`config.mk`:
```
export PLATFORM = asap7
export DESIGN_NAME = fb_loader_flat
export DESIGN_NICKNAME = d
export VERILOG_FILES = /design/src/rtl/fb_pkg.sv /design/src/rtl/fb_loader_if.sv /design/src/rtl/fb_ram.sv /design/src/rtl/fb_loader.sv /design/src/flat_wrapper.sv
export SDC_FILE = /design/constraint.sdc
export NUM_CORES = 2
export LEC_CHECK = 0
export BUFFER_PORTS_ARGS = -buffer_cell BUFx2_ASAP7_75t_R
export CAP_MARGIN = 0
export CELL_PAD_IN_SITES_DETAIL_PLACEMENT = 0
export CELL_PAD_IN_SITES_GLOBAL_PLACEMENT = 1
export CORE_MARGIN = 2
export CORE_UTILIZATION = 55
export CORNER = BC
export DETAILED_ROUTE_END_ITERATION = 6
export PLACE_DENSITY_LB_ADDON = 0.1
export SLEW_MARGIN = 40
export SYNTH_ARGS = -nofsm -noshare
export SYNTH_HDL_FRONTEND = slang
export SYNTH_SLANG_ARGS = --single-unit
```
`constraint.sdc`:
```
# times in ps, capacitances in fF
create_clock -name clk -period 799 [get_ports clk]
set_clock_uncertainty 5 [all_clocks]
set_input_delay 119.85 -clock clk [delete_from_list [all_inputs] [get_ports clk]]
set_output_delay 119.85 -clock clk [all_outputs]
set_load 5 [all_outputs]
```
`src/rtl/fb_pkg.sv`:
```
// Shared definitions for the framebuffer loader: sizes, ACK byte, FSM encoding
// and the lane-select to nibble-position mapping.
package fb_pkg;

    localparam int ROWS_DEFAULT = 80;
    localparam int MAX_ROWS     = 128;

    localparam logic [7:0] ACK_BYTE = 8'h06;

    typedef enum logic [1:0] {
        ST_IDLE = 2'd0,
        ST_FILL = 2'd1,
        ST_ACK  = 2'd2
    } fb_state_e;

    // Low bit of the plane-0 nibble for each lane; plane 1 sits PLANE1_OFS higher.
    localparam logic [4:0] LANE0_POS  = 5'd12;
    localparam logic [4:0] LANE1_POS  = 5'd8;
    localparam logic [4:0] LANE2_POS  = 5'd4;
    localparam logic [4:0] LANE3_POS  = 5'd0;
    localparam logic [4:0] PLANE1_OFS = 5'd16;

    function automatic logic [4:0] lane_pos(input logic [1:0] lane);
        logic [4:0] pos;
        case (lane)
            2'd0:    pos = LANE0_POS;
            2'd1:    pos = LANE1_POS;
            2'd2:    pos = LANE2_POS;
            default: pos = LANE3_POS;
        endcase
        return pos;
    endfunction

    // Even byte bits feed plane 0, odd byte bits feed plane 1.
    function automatic logic [3:0] plane_bits(input logic [7:0] b, input logic plane);
        return plane ? {b[7], b[5], b[3], b[1]} : {b[6], b[4], b[2], b[0]};
    endfunction

endpackage

```
`src/rtl/fb_loader_if.sv`:
```
// Bundle of the UART-side byte stream and display-side row read port of fb_loader.
interface fb_loader_if;
    logic [7:0]  rx_data;
    logic        rx_strobe;
    logic [7:0]  row;
    logic [31:0] pixels;
    logic [7:0]  tx_data;
    logic        tx_strobe;
    logic        frame_done;
    logic        led;

    modport master (
        output rx_data, rx_strobe, row,
        input  pixels, tx_data, tx_strobe, frame_done, led
    );

    modport slave (
        input  rx_data, rx_strobe, row,
        output pixels, tx_data, tx_strobe, frame_done, led
    );
endinterface

```
`src/rtl/fb_ram.sv`:
```
// ROWS x 32 frame store: bit-masked write port, registered read port that
// returns 0 for out-of-range rows and old data on a same-row collision.
module fb_ram
    import fb_pkg::*;
#(
    parameter int ROWS = ROWS_DEFAULT,
    parameter int AW   = (ROWS > 1) ? $clog2(ROWS) : 1
) (
    input  logic          clk,
    input  logic          reset,
    input  logic          we,
    input  logic [AW-1:0] waddr,
    input  logic [31:0]   wdata,
    input  logic [31:0]   wmask,
    input  logic [7:0]    raddr,
    output logic [31:0]   rdata
);

    localparam logic [8:0] ROWS_LIM = 9'(ROWS);

    logic [31:0] mem [ROWS];

    // NOTE: the array has no reset branch; clearing it would turn the store into
    // flops and frame contents must survive reset anyway.
    always_ff @(posedge clk) begin
        if (we) begin
            mem[waddr] <= (mem[waddr] & ~wmask) | (wdata & wmask);
        end
    end

    always_ff @(posedge clk or posedge reset) begin
        if (reset) begin
            rdata <= '0;
        end else if ({1'b0, raddr} < ROWS_LIM) begin
            rdata <= mem[raddr[AW-1:0]];
        end else begin
            rdata <= '0;
        end
    end

endmodule

```
`src/rtl/fb_loader.sv`:
```
// Streams UART bytes into a two-plane framebuffer, acks each complete frame.
// Optional idle-resync feature: define FB_LOADER_TIMEOUT_EN.
module fb_loader
    import fb_pkg::*;
#(
    parameter int ROWS    = ROWS_DEFAULT,
    parameter int TIMEOUT = 240000
) (
    input  logic        clk,
    input  logic        reset,
    fb_loader_if.slave  bus
);

    localparam int         AW       = (ROWS > 1) ? $clog2(ROWS) : 1;
    localparam logic [8:0] LAST_OFS = 9'(4 * ROWS - 1);

    if (ROWS < 1 || ROWS > MAX_ROWS || TIMEOUT < 1) begin : g_bad_params
        $error("fb_loader: ROWS must be 1..128 and TIMEOUT at least 1");
    end

    fb_state_e   state, state_nxt;
    logic [8:0]  offset, offset_nxt;
    logic        led_q;
    logic        timeout_hit;
    logic        we;
    logic [6:0]  wrow;
    logic [4:0]  pos;
    logic [31:0] wdata, wmask;
    logic [31:0] pix;

`ifdef FB_LOADER_TIMEOUT_EN
    localparam int            TW          = $clog2(TIMEOUT + 1);
    localparam logic [TW-1:0] TIMEOUT_CNT = TW'(TIMEOUT);

    logic [TW-1:0] idle_cnt;

    always_ff @(posedge clk or posedge reset) begin
        if (reset) begin
            idle_cnt <= '0;
        end else if (bus.rx_strobe) begin
            idle_cnt <= '0;
        end else if (idle_cnt != TIMEOUT_CNT) begin
            idle_cnt <= idle_cnt + TW'(1);
        end
    end

    assign timeout_hit = (state == ST_FILL) && !bus.rx_strobe && (idle_cnt == TIMEOUT_CNT);
`else
    assign timeout_hit = 1'b0;
`endif

    // Bytes arriving while reset is held must not reach the store.
    assign we   = bus.rx_strobe && !reset;
    assign wrow = offset[8:2];
    assign pos  = lane_pos(offset[1:0]);

    always_comb begin
        wdata = ({28'd0, plane_bits(bus.rx_data, 1'b1)} << (pos + PLANE1_OFS))
              | ({28'd0, plane_bits(bus.rx_data, 1'b0)} << pos);
        wmask = (32'h0000_000F << (pos + PLANE1_OFS)) | (32'h0000_000F << pos);
    end

    fb_ram #(.ROWS(ROWS), .AW(AW)) u_ram (
        .clk   (clk),
        .reset (reset),
        .we    (we),
        .waddr (wrow[AW-1:0]),
        .wdata (wdata),
        .wmask (wmask),
        .raddr (bus.row),
        .rdata (pix)
    );

    // NOTE: every output of this block gets a default first, so no path leaves
    // a signal unassigned and no latch is inferred.
    always_comb begin
        state_nxt      = state;
        offset_nxt     = offset;
        bus.tx_strobe  = 1'b0;
        bus.frame_done = 1'b0;
        bus.tx_data    = '0;

        case (state)
            ST_IDLE: if (bus.rx_strobe) state_nxt = ST_FILL;
            ST_FILL: if (timeout_hit)   state_nxt = ST_IDLE;
            ST_ACK: begin
                bus.tx_strobe  = 1'b1;
                bus.frame_done = 1'b1;
                bus.tx_data    = ACK_BYTE;
                state_nxt      = bus.rx_strobe ? ST_FILL : ST_IDLE;
            end
            default: state_nxt = ST_IDLE;
        endcase

        // A byte during ACK is offset 0 of the next frame, handled like any other.
        if (bus.rx_strobe) begin
            if (offset == LAST_OFS) begin
                offset_nxt = '0;
                state_nxt  = ST_ACK;
            end else begin
                offset_nxt = offset + 9'd1;
            end
        end else if (timeout_hit) begin
            offset_nxt = '0;
        end
    end

    // NOTE: state registers use non-blocking assignments so every flop samples
    // pre-edge values regardless of process ordering.
    always_ff @(posedge clk or posedge reset) begin
        if (reset) begin
            state  <= ST_IDLE;
            offset <= '0;
            led_q  <= 1'b0;
        end else begin
            state  <= state_nxt;
            offset <= offset_nxt;
            if (bus.rx_strobe) led_q <= ~led_q;
        end
    end

    assign bus.led    = led_q;
    assign bus.pixels = pix;

endmodule

```
`src/flat_wrapper.sv`:
```
// flat-port wrapper written by rule: the top's interface ports become plain ports
module fb_loader_flat import fb_pkg::*;
#(
    parameter int ROWS    = ROWS_DEFAULT,
    parameter int TIMEOUT = 240000
)
  (clk, reset, bus_rx_data, bus_rx_strobe, bus_row, bus_pixels, bus_tx_data, bus_tx_strobe, bus_frame_done, bus_led);
  fb_loader_if bus_i ();
  input  logic clk;
  input  logic reset;
  input wire logic [$bits(bus_i.rx_data)-1:0] bus_rx_data;
  input wire logic [$bits(bus_i.rx_strobe)-1:0] bus_rx_strobe;
  input wire logic [$bits(bus_i.row)-1:0] bus_row;
  output wire logic [$bits(bus_i.pixels)-1:0] bus_pixels;
  output wire logic [$bits(bus_i.tx_data)-1:0] bus_tx_data;
  output wire logic [$bits(bus_i.tx_strobe)-1:0] bus_tx_strobe;
  output wire logic [$bits(bus_i.frame_done)-1:0] bus_frame_done;
  output wire logic [$bits(bus_i.led)-1:0] bus_led;
  assign bus_i.rx_data = bus_rx_data;
  assign bus_i.rx_strobe = bus_rx_strobe;
  assign bus_i.row = bus_row;
  assign bus_pixels = bus_i.pixels;
  assign bus_tx_data = bus_i.tx_data;
  assign bus_tx_strobe = bus_i.tx_strobe;
  assign bus_frame_done = bus_i.frame_done;
  assign bus_led = bus_i.led;
  fb_loader #(.ROWS(ROWS), .TIMEOUT(TIMEOUT)) u_core (.clk(clk), .reset(reset), .bus(bus_i));
endmodule
```
`asap7_excerpts/config.mk`:
```
# Excerpt of asap7/config.mk
# The design's config.mk overrides what is set with ?=.
export DONT_USE_CELLS          = *x1p*_ASAP7* *xp*_ASAP7*
export DONT_USE_CELLS          += SDF* ICG*
export IO_PLACER_H             ?= M4
export IO_PLACER_V             ?= M5
export PLACE_DENSITY ?= 0.60
export MIN_ROUTING_LAYER       ?= M2
export MIN_CLK_ROUTING_LAYER   ?= M4
export MAX_ROUTING_LAYER       ?= M7
```
`asap7_excerpts/tech.lef`:
```
# Excerpt of asap7/lef/asap7_tech_1x_201209.lef
LAYER M1
  TYPE ROUTING ;
  DIRECTION VERTICAL ;
  PITCH 0.036 ;
  WIDTH 0.018 ;
END M1
LAYER M2
  TYPE ROUTING ;
  DIRECTION HORIZONTAL ;
  WIDTH 0.018 ;
  PITCH 0.045 0.036 ;
END M2
LAYER M3
  TYPE ROUTING ;
  DIRECTION VERTICAL ;
  PITCH 0.036 ;
  WIDTH 0.018 ;
END M3
LAYER M4
  TYPE ROUTING ;
  DIRECTION HORIZONTAL ;
  PITCH 0.048 ;
  WIDTH 0.024 ;
END M4
LAYER M5
  TYPE ROUTING ;
  DIRECTION VERTICAL ;
  PITCH 0.048 ;
  WIDTH 0.024 ;
END M5
LAYER M6
  TYPE ROUTING ;
  DIRECTION HORIZONTAL ;
  PITCH 0.064 ;
  WIDTH 0.032 ;
END M6
LAYER M7
  TYPE ROUTING ;
  DIRECTION VERTICAL ;
  PITCH 0.064 ;
  WIDTH 0.032 ;
  TYPE ROUTING ;
  DIRECTION VERTICAL ;
END M7
# Excerpt of asap7/lef/asap7sc7p5t_28_R_1x_220121a.lef
SITE asap7sc7p5t
  CLASS CORE ;
  SIZE 0.054 BY 0.270 ;
END asap7sc7p5t
```
`asap7_excerpts/setRC.tcl`:
```
# Excerpt of asap7/setRC.tcl
# Resistance in kohm and capacitance in fF, per um of wire. Final timing uses extracted values instead.
set_layer_rc -layer M2 -resistance 4.62311E-02 -capacitance 1.84542E-01
set_layer_rc -layer M3 -resistance 3.63251E-02 -capacitance 1.53955E-01
set_layer_rc -layer M4 -resistance 2.03083E-02 -capacitance 1.89434E-01
set_layer_rc -layer M5 -resistance 1.93005E-02 -capacitance 1.71593E-01
set_layer_rc -layer M6 -resistance 1.18619E-02 -capacitance 1.76146E-01
set_layer_rc -layer M7 -resistance 1.25311E-02 -capacitance 1.47030E-01
set_wire_rc -signal -resistance 3.23151E-02 -capacitance 1.73323E-01
set_wire_rc -clock -resistance 5.13971E-02 -capacitance 1.44549E-01
```
`asap7_excerpts/cells.lib`:
```
/* Parts of the Liberty data used for synthesis and timing (excerpt, values as in the source).
   Cells: for some kinds of gate, the type with the most instances after synthesis. Some cells of
   the worst setup path after synthesis are included. Delay tables are given for some arcs of that
   path, cut to the rows and columns near its slews and loads. Of an arc's conditions, only those
   that set its delay on the path are kept. The other tables are samples, cut to their first index
   points. Units and nominal conditions, the same in each file, are given once. Other cells,
   attributes and tables are omitted. */
/* asap7/lib/NLDM/asap7sc7p5t_AO_RVT_FF_nldm_211120.lib.gz */
library (asap7sc7p5t_AO_RVT_FF_nldm_211120) {
  delay_model : table_lookup;
  capacitive_load_unit (1,ff);
  leakage_power_unit : "1pW";
  time_unit : "1ps";
  voltage_unit : "1V";
  nom_temperature : 0;
  nom_voltage : 0.77;
  operating_conditions (PVT_0P77V_0C) {
    process : 1;
    temperature : 0;
    voltage : 0.77;
  }
  lu_table_template (delay_template_7x7_x1) {
    variable_1 : input_net_transition;
    variable_2 : total_output_net_capacitance;
  }
  cell (AO21x1_ASAP7_75t_R) {
    area : 0.08748;
    leakage_power () {
      value : 82.0151;
    }
    pin (Y) {
      direction : output;
      function : "(A1 * A2) + (B)";
      max_capacitance : 46.08;
    }
    pin (A1) {
      direction : input;
      capacitance : 0.620008;
    }
    pin (A2) {
      direction : input;
      capacitance : 0.634173;
    }
    pin (B) {
      direction : input;
      capacitance : 0.634463;
    }
  }
  cell (AO21x2_ASAP7_75t_R) {
    area : 0.10206;
    pin (Y) {
      direction : output;
      function : "(A1 * A2) + (B)";
      max_capacitance : 92.16;
      timing () {
        related_pin : "B";
        timing_sense : positive_unate;
        timing_type : combinational;
        when : "(!A1 * !A2)";
        cell_rise (delay_template_7x7_x1) {
          index_1 ("10, 20");
          index_2 ("1.44, 2.88");
          values ( \
            "13.3246, 15.5158", \
            "16.0023, 18.182" \
          );
        }
      }
    }
    pin (A1) {
      direction : input;
      capacitance : 0.619635;
    }
    pin (A2) {
      direction : input;
      capacitance : 0.635558;
    }
    pin (B) {
      direction : input;
      capacitance : 0.635811;
    }
  }
}
/* asap7/lib/NLDM/asap7sc7p5t_INVBUF_RVT_FF_nldm_220122.lib.gz */
library (asap7sc7p5t_INVBUF_RVT_FF_nldm_211120) {
  lu_table_template (delay_template_7x7_x1) {
    variable_1 : input_net_transition;
    variable_2 : total_output_net_capacitance;
  }
  cell (BUFx2_ASAP7_75t_R) {
    area : 0.0729;
    pin (Y) {
      direction : output;
      function : "A";
      max_capacitance : 92.16;
      timing () {
        related_pin : "A";
        timing_sense : positive_unate;
        timing_type : combinational;
        cell_fall (delay_template_7x7_x1) {
          index_1 ("20, 40, 80");
          index_2 ("5.76, 11.52");
          values ( \
            "24.1683, 31.066", \
            "29.1814, 36.1697", \
            "36.0939, 43.2757" \
          );
        }
      }
    }
    pin (A) {
      direction : input;
      capacitance : 0.577042;
    }
  }
  cell (INVx1_ASAP7_75t_R) {
    area : 0.04374;
    leakage_power () {
      value : 32.6162;
    }
    pin (Y) {
      direction : output;
      function : "!A";
      max_capacitance : 46.08;
      timing () {
        related_pin : "A";
        timing_sense : negative_unate;
        timing_type : combinational;
        cell_fall (delay_template_7x7_x1) {
          index_1 ("5, 10, 20");
          index_2 ("23.04, 46.08");
          values ( \
            "56.2699, 109.458", \
            "57.8164, 110.967", \
            "61.0358, 114.182" \
          );
        }
      }
    }
    pin (A) {
      direction : input;
      capacitance : 0.683716;
    }
  }
}
/* asap7/lib/NLDM/asap7sc7p5t_OA_RVT_FF_nldm_211120.lib.gz */
library (asap7sc7p5t_OA_RVT_FF_nldm_211120) {
  cell (OA211x2_ASAP7_75t_R) {
    area : 0.11664;
    leakage_power () {
      value : 109.87;
    }
    pin (Y) {
      direction : output;
      function : "(A1 * B * C) + (A2 * B * C)";
      max_capacitance : 92.16;
    }
    pin (A1) {
      direction : input;
      capacitance : 0.541166;
    }
    pin (A2) {
      direction : input;
      capacitance : 0.570419;
    }
    pin (B) {
      direction : input;
      capacitance : 0.437017;
    }
    pin (C) {
      direction : input;
      capacitance : 0.447261;
    }
  }
}
/* asap7/lib/NLDM/asap7sc7p5t_SIMPLE_RVT_FF_nldm_211120.lib.gz */
library (asap7sc7p5t_SIMPLE_RVT_FF_nldm_250407) {
  lu_table_template (delay_template_7x7) {
    variable_1 : input_net_transition;
    variable_2 : total_output_net_capacitance;
  }
  cell (AND2x2_ASAP7_75t_R) {
    area : 0.08748;
    pin (Y) {
      direction : output;
      function : "(A * B)";
      max_capacitance : 92.16;
      timing () {
        related_pin : "B";
        timing_sense : positive_unate;
        timing_type : combinational;
        cell_fall (delay_template_7x7) {
          index_1 ("20, 40");
          index_2 ("5.76, 11.52, 23.04");
          values ( \
            "24.8384, 31.8057, 45.2973", \
            "29.8863, 36.932, 50.426" \
          );
        }
      }
    }
    pin (A) {
      direction : input;
      capacitance : 0.565527;
    }
    pin (B) {
      direction : input;
      capacitance : 0.577011;
    }
  }
  cell (NAND2x1_ASAP7_75t_R) {
    area : 0.08748;
    cell_leakage_power : 73.0228;
    leakage_power () {
      value : 73.0228;
    }
    pin (Y) {
      direction : output;
      function : "(!A) + (!B)";
      max_capacitance : 46.08;
      timing () {
        related_pin : "B";
        timing_sense : negative_unate;
        timing_type : combinational;
        cell_rise (delay_template_7x7) {
          index_1 ("160, 320");
          index_2 ("5.76, 11.52, 23.04");
          values ( \
            "58.0262, 82.2779, 119.461", \
            "80.5217, 112.785, 161.697" \
          );
        }
      }
    }
    pin (A) {
      direction : input;
      capacitance : 1.07898;
    }
    pin (B) {
      direction : input;
      capacitance : 1.08055;
    }
  }
  cell (NOR2x1_ASAP7_75t_R) {
    area : 0.08748;
    pin (Y) {
      direction : output;
      function : "(!A * !B)";
      max_capacitance : 46.08;
      timing () {
        related_pin : "B";
        timing_sense : negative_unate;
        timing_type : combinational;
        cell_rise (delay_template_7x7) {
          index_1 ("20, 40");
          index_2 ("0.72, 1.44");
          values ( \
            "9.11875, 11.9025", \
            "11.4874, 15.1058" \
          );
        }
        cell_fall (delay_template_7x7) {
          index_1 ("20, 40");
          index_2 ("2.88, 5.76");
          values ( \
            "15.6103, 22.5113", \
            "20.0074, 28.5541" \
          );
        }
      }
    }
    pin (A) {
      direction : input;
      capacitance : 1.08944;
    }
    pin (B) {
      direction : input;
      capacitance : 1.10419;
    }
  }
}
/* asap7/lib/NLDM/asap7sc7p5t_SEQ_RVT_FF_nldm_220123.lib */
library (asap7sc7p5t_SEQ_RVT_FF_nldm_220123) {
  power_lut_template (passive_power_template_7x1) {
    variable_1 : input_transition_time;
  }
  cell (DFFHQNx1_ASAP7_75t_R) {
    area : 0.2916;
    leakage_power () {
      value : 150.698;
    }
    pin (QN) {
      direction : output;
      function : "IQN";
      max_capacitance : 46.08;
    }
    pin (CLK) {
      direction : input;
      capacitance : 0.52201;
      internal_power () {
        when : "(!D * !QN)";
        fall_power (passive_power_template_7x1) {
          index_1 ("5, 10");
          values ( \
            "0.729938, 0.724046" \
          );
        }
      }
    }
    pin (D) {
      direction : input;
      capacitance : 0.62135;
    }
    ff (IQN,IQNN) {
      clocked_on : "CLK";
      next_state : "!D";
    }
  }
}
```
### Cells and area after synthesis, for the excerpt's cell types

Instances and area:

| cell type | count | total area (um2) |
|---|---|---|
| AO21x1 | 3120 | 272.938 |
| DFFHQNx1 | 2560 | 746.496 |
| NAND2x1 | 1878 | 164.287 |
| OA211x2 | 1735 | 202.370 |
| INVx1 | 1656 | 72.433 |
| AND2x2 | 1639 | 143.380 |
| BUFx2 | 1573 | 114.672 |
| NOR2x1 | 1182 | 103.401 |
| AO21x2 | 80 | 8.165 |
| other types (38) | 2817 | 320.512 |
| all cells | 18240 | 2148.655 |

### Cell delays on the worst setup path before layout

OpenSTA, ideal clock, no wires.

| start of the path | value |
|---|---|
| path type | input to register |
| input arrival | 119.9 ps |

Arcs:

| cell type | timing arc | edge in and out | input transition (ps) | output load (fF) | cell delay (ps) |
|---|---|---|---|---|---|
| INVx1 | A->Y | rise->fall | 0.0 | 36.90 | 86.7 |
| NAND2x1 | B->Y | fall->rise | 180.9 | 6.17 | 62.8 |
| BUFx2 | A->Y | rise->rise | 75.2 | 6.45 | 32.6 |
| NOR2x1 | B->Y | rise->fall | 23.3 | 4.10 | 19.4 |
| BUFx2 | A->Y | fall->fall | 27.3 | 6.98 | 27.5 |
| AND2x2 | B->Y | fall->fall | 20.6 | 6.82 | 26.3 |
| BUFx2 | A->Y | fall->fall | 20.2 | 11.02 | 30.5 |
| NOR2x1 | B->Y | fall->rise | 30.1 | 0.63 | 9.9 |
| AO21x2 | B->Y | rise->rise | 12.9 | 0.62 | 12.8 |

| at the end point | value |
|---|---|
| arrival | 428.4 ps |
| required time | 778.9 ps |
| path slack | 350.6 ps |

==> reports/results.tsv <==
metric	value	unit
status	finished clean	
r2r-end	u_core.u_ram.mem[41][20]$_DFFE_PP_	
hpwl	51400	µm
p_clk_frac	0.198	
crit_arrival	791	ps
multi_input_area	0.00118	mm²
ioPinCount	62	
clk_latency	113	ps
drive_gt1_frac	0.300	
hold_viol_final	0	
grt_pass1_wl	109000	µm
grt.overflow.total	0	
initial_core_util	0.554	
yosysMostFrequentCell	AO21x1	
seqCellArea	763	µm²
yosys.area_share.adder	0	
synthTopCellsByArea	DFFHQNx1 35%, AO21x1 13%, OA211x2 9.4%, NAND2x1 7.6%, AND2x2 6.7%	
synth_simple_gate_area_frac	0.240	
timing.hold.ws	40.0	ps
nFillCells	21400	
root_buffer	BUFx16f	
synth_area	0.00215	mm²
portBuffers	55	
leakage	1540	nW
rsz0062_at_grt	no	
synth_cell_types	47	
timing.final.ws_setup	99.8	ps
cts_hold_buf	0	
worstMarginPinSlew	215	ps
routed_via_density	9.93	
grt_pass1_vias	141000	
clk_path_buf_depth	4	
area_growth	2.15	%
cp_max_fo	62	
netlist_instances	18200	
worstRegToRegCells	10	
synth-async-reset-ratio	0.0169	
antenna_left	0	
yosys-top-cells-count	3,120 x AO21x1, 2,560 x DFFHQNx1, 1,878 x NAND2x1, 1,735 x OA211x2, 1,656 x INVx1	
nNetsFinal	17200	
synth_comb_area_leader	compound AO/OA/AOI/OAI gates	
r2r-start	u_core.offset[2]$_DFFE_PP0P_	
fin_crit_sh	0.875	
finalNonFillerCells	18000	
seq_area_frac_synth	0.355	
dpl.cell_count	17700	
die_h	66.5	µm
drt-total-wl	83200	µm
combPwrFrac	0.518	
grt_usage	0.214	
maxSlewHeadroom	0.328	
core-area	0.00388	mm²
cap_violations	0	
post-place-ws	180	ps
die-area	0.00442	mm²
postCtsSetupBuffers	0	
rows	230	
tns	0	ps
wl_per_cell	4.63	µm
rrSetupSlack	100	ps
max_freq	1430	MHz
switching_share	0.426	
htreeDepth	4	
yosysWarnings	1	
synthXorXnorAreaFrac	0.000448	
post-route-util	0.566	
yosys.area.top_type	DFFHQNx1	
intPower	13.8	mW
die_width	66.5	µm
power.density	10900	mW/mm²
setup_viol	0	
grt_start_max_net_pins	128	
cts_tree	done	
numCtsBuffers	148	
syn_area_per_cell	0.118	µm²
first_iter_violations	5208	
irDropWorstVdd	6700	µV
routabilityCongestion	0.659	
p_seq_frac	0.284	
synth-seq-cells	2604	
endpoint_kind	flip-flop	
hp-class	input pin to asynchronous set/reset pin	
synthFlopType	DFFHQNx1	
antenna_cells	0	
dr.pass1.iters	6	
synth_top_area_share	0.347	
clock_sinks	2604	
power_switching	10.2	mW
synth-compound-area-share	0.306	
path_class	flip-flop to flip-flop	
clk_pin_slew	19	ps
crit_required	891	ps
cts_resized	0	
drc_errors	0	
vias	179000	
slew_viol_final	0	
cp-start-kind	flip-flop	
layout_min_cycle_time	699	ps
## metal layers
layer,global-route usage,wire length (µm)
M7,0.00323,146
M6,0.00599,336
M5,0.0753,4940
M4,0.0987,14500
M3,0.426,38500
M2,0.441,24800
## power groups by stage
stage | combinational (mW) | sequential [mW] | clock, mW
2_1_floorplan | 9.31 | 6.90 | 0
3_3_place_gp | 11.4 | 6.97 | 0
3_5_place_dp | 11.7 | 6.97 | 0
4_1_cts | 11.7 | 6.81 | 4.70
5_1_grt | 12.4 | 6.84 | 4.84
6_report | 12.4 | 6.81 | 4.75
## layout by cell type, fill, tap and decap left out, types with 44 or more instances in the layout
| cell | n |
|---|---|
| NOR2x1 | 1175 |
| AO22x1 | 62 |
| DFFASRHQNx1 | 44 |
| OR4x1 | 126 |
| AND3x1 | 226 |
| OA222x2 | 46 |
| OA211x2 | 1735 |
| NAND2x1 | 1868 |
| BUFx2 | 75 |
| OR2x2 | 52 |
| OAI22x1 | 148 |
| DFFHQNx1 | 2560 |
| AO221x1 | 122 |
| BUFx6f | 124 |
| AND2x2 | 1630 |
| AO21x2 | 80 |
| OA21x2 | 503 |
| INVx1 | 1650 |
| BUFx16f | 93 |
| BUFx3 | 285 |
| OA22x2 | 139 |
| BUFx24 | 136 |
| TIEHIx1 | 44 |
| AO222x2 | 47 |
| AO32x1 | 82 |
| OAI21x1 | 69 |
| AO21x1 | 3120 |
| OR3x1 | 699 |
## cell families after synthesis
group / count (synthesis)
AO/OA/AOI/OAI: 6287
buffers and inverters: 3486
other: 2
XOR/XNOR: 6
flip-flops: 2604
AND/OR/NAND/NOR: 5855
## layout make-up
type                    count  share of cell area
well taps                 692             0.00919
clock buffers             235              0.0346
inverters                1658              0.0332
clock inverters            24             0.00157
tie cells                  50            0.000996
multi-input cells       12100               0.535
flip-flops and latches   2604               0.348
repair buffers            582              0.0374
## stage by stage
step / cell area, µm² / total power, mW
final: 2190 / 24.0
after global placement: 2080 / 18.4
after detailed placement: 2100 / 18.7
after CTS: 2170 / 23.2
after floorplan: 2150 / 16.2
after global routing: 2190 / 24.1
## how the worst max path moves through the flow
stage | startpoint | to | slack [ps]
final | u_core.offset[2]$_DFFE_PP0P_ | u_core.u_ram.mem[41][20]$_DFFE_PP_ | 100
after global routing | u_core.offset[2]$_DFFE_PP0P_ | u_core.u_ram.mem[44][20]$_DFFE_PP_ | 136
after CTS | u_core.offset[2]$_DFFE_PP0P_ | u_core.u_ram.mem[41][20]$_DFFE_PP_ | 169
after detailed placement | u_core.offset[2]$_DFFE_PP0P_ | u_core.u_ram.mem[51][21]$_DFFE_PP_ | 180
after global placement | u_core.offset[2]$_DFFE_PP0P_ | u_core.u_ram.mem[67][11]$_DFFE_PP_ | 181
after floorplan | reset | u_core.u_ram.mem[78][3]$_DFFE_PP_ | 351
## registers in the layout (all words and copies together), names as in the netlist
name / count
u_core.u_ram.rdata: 32
u_core.u_ram.mem: 2560
u_core.state: 2
u_core.offset: 9
u_core.bus.led: 1
## worst max-delay path: stages (launching register included)
cell and delay (ps):
DFFASRHQNx1 89, INVx6 51, BUFx6f 40, AND2x2 73, AO32x1 45, OR4x1 27
AO21x1 19, AO32x1 37, OA33x2 78, BUFx6f 35, AO21x1 34
No activity file was read; power rests on OpenSTA's default activity.
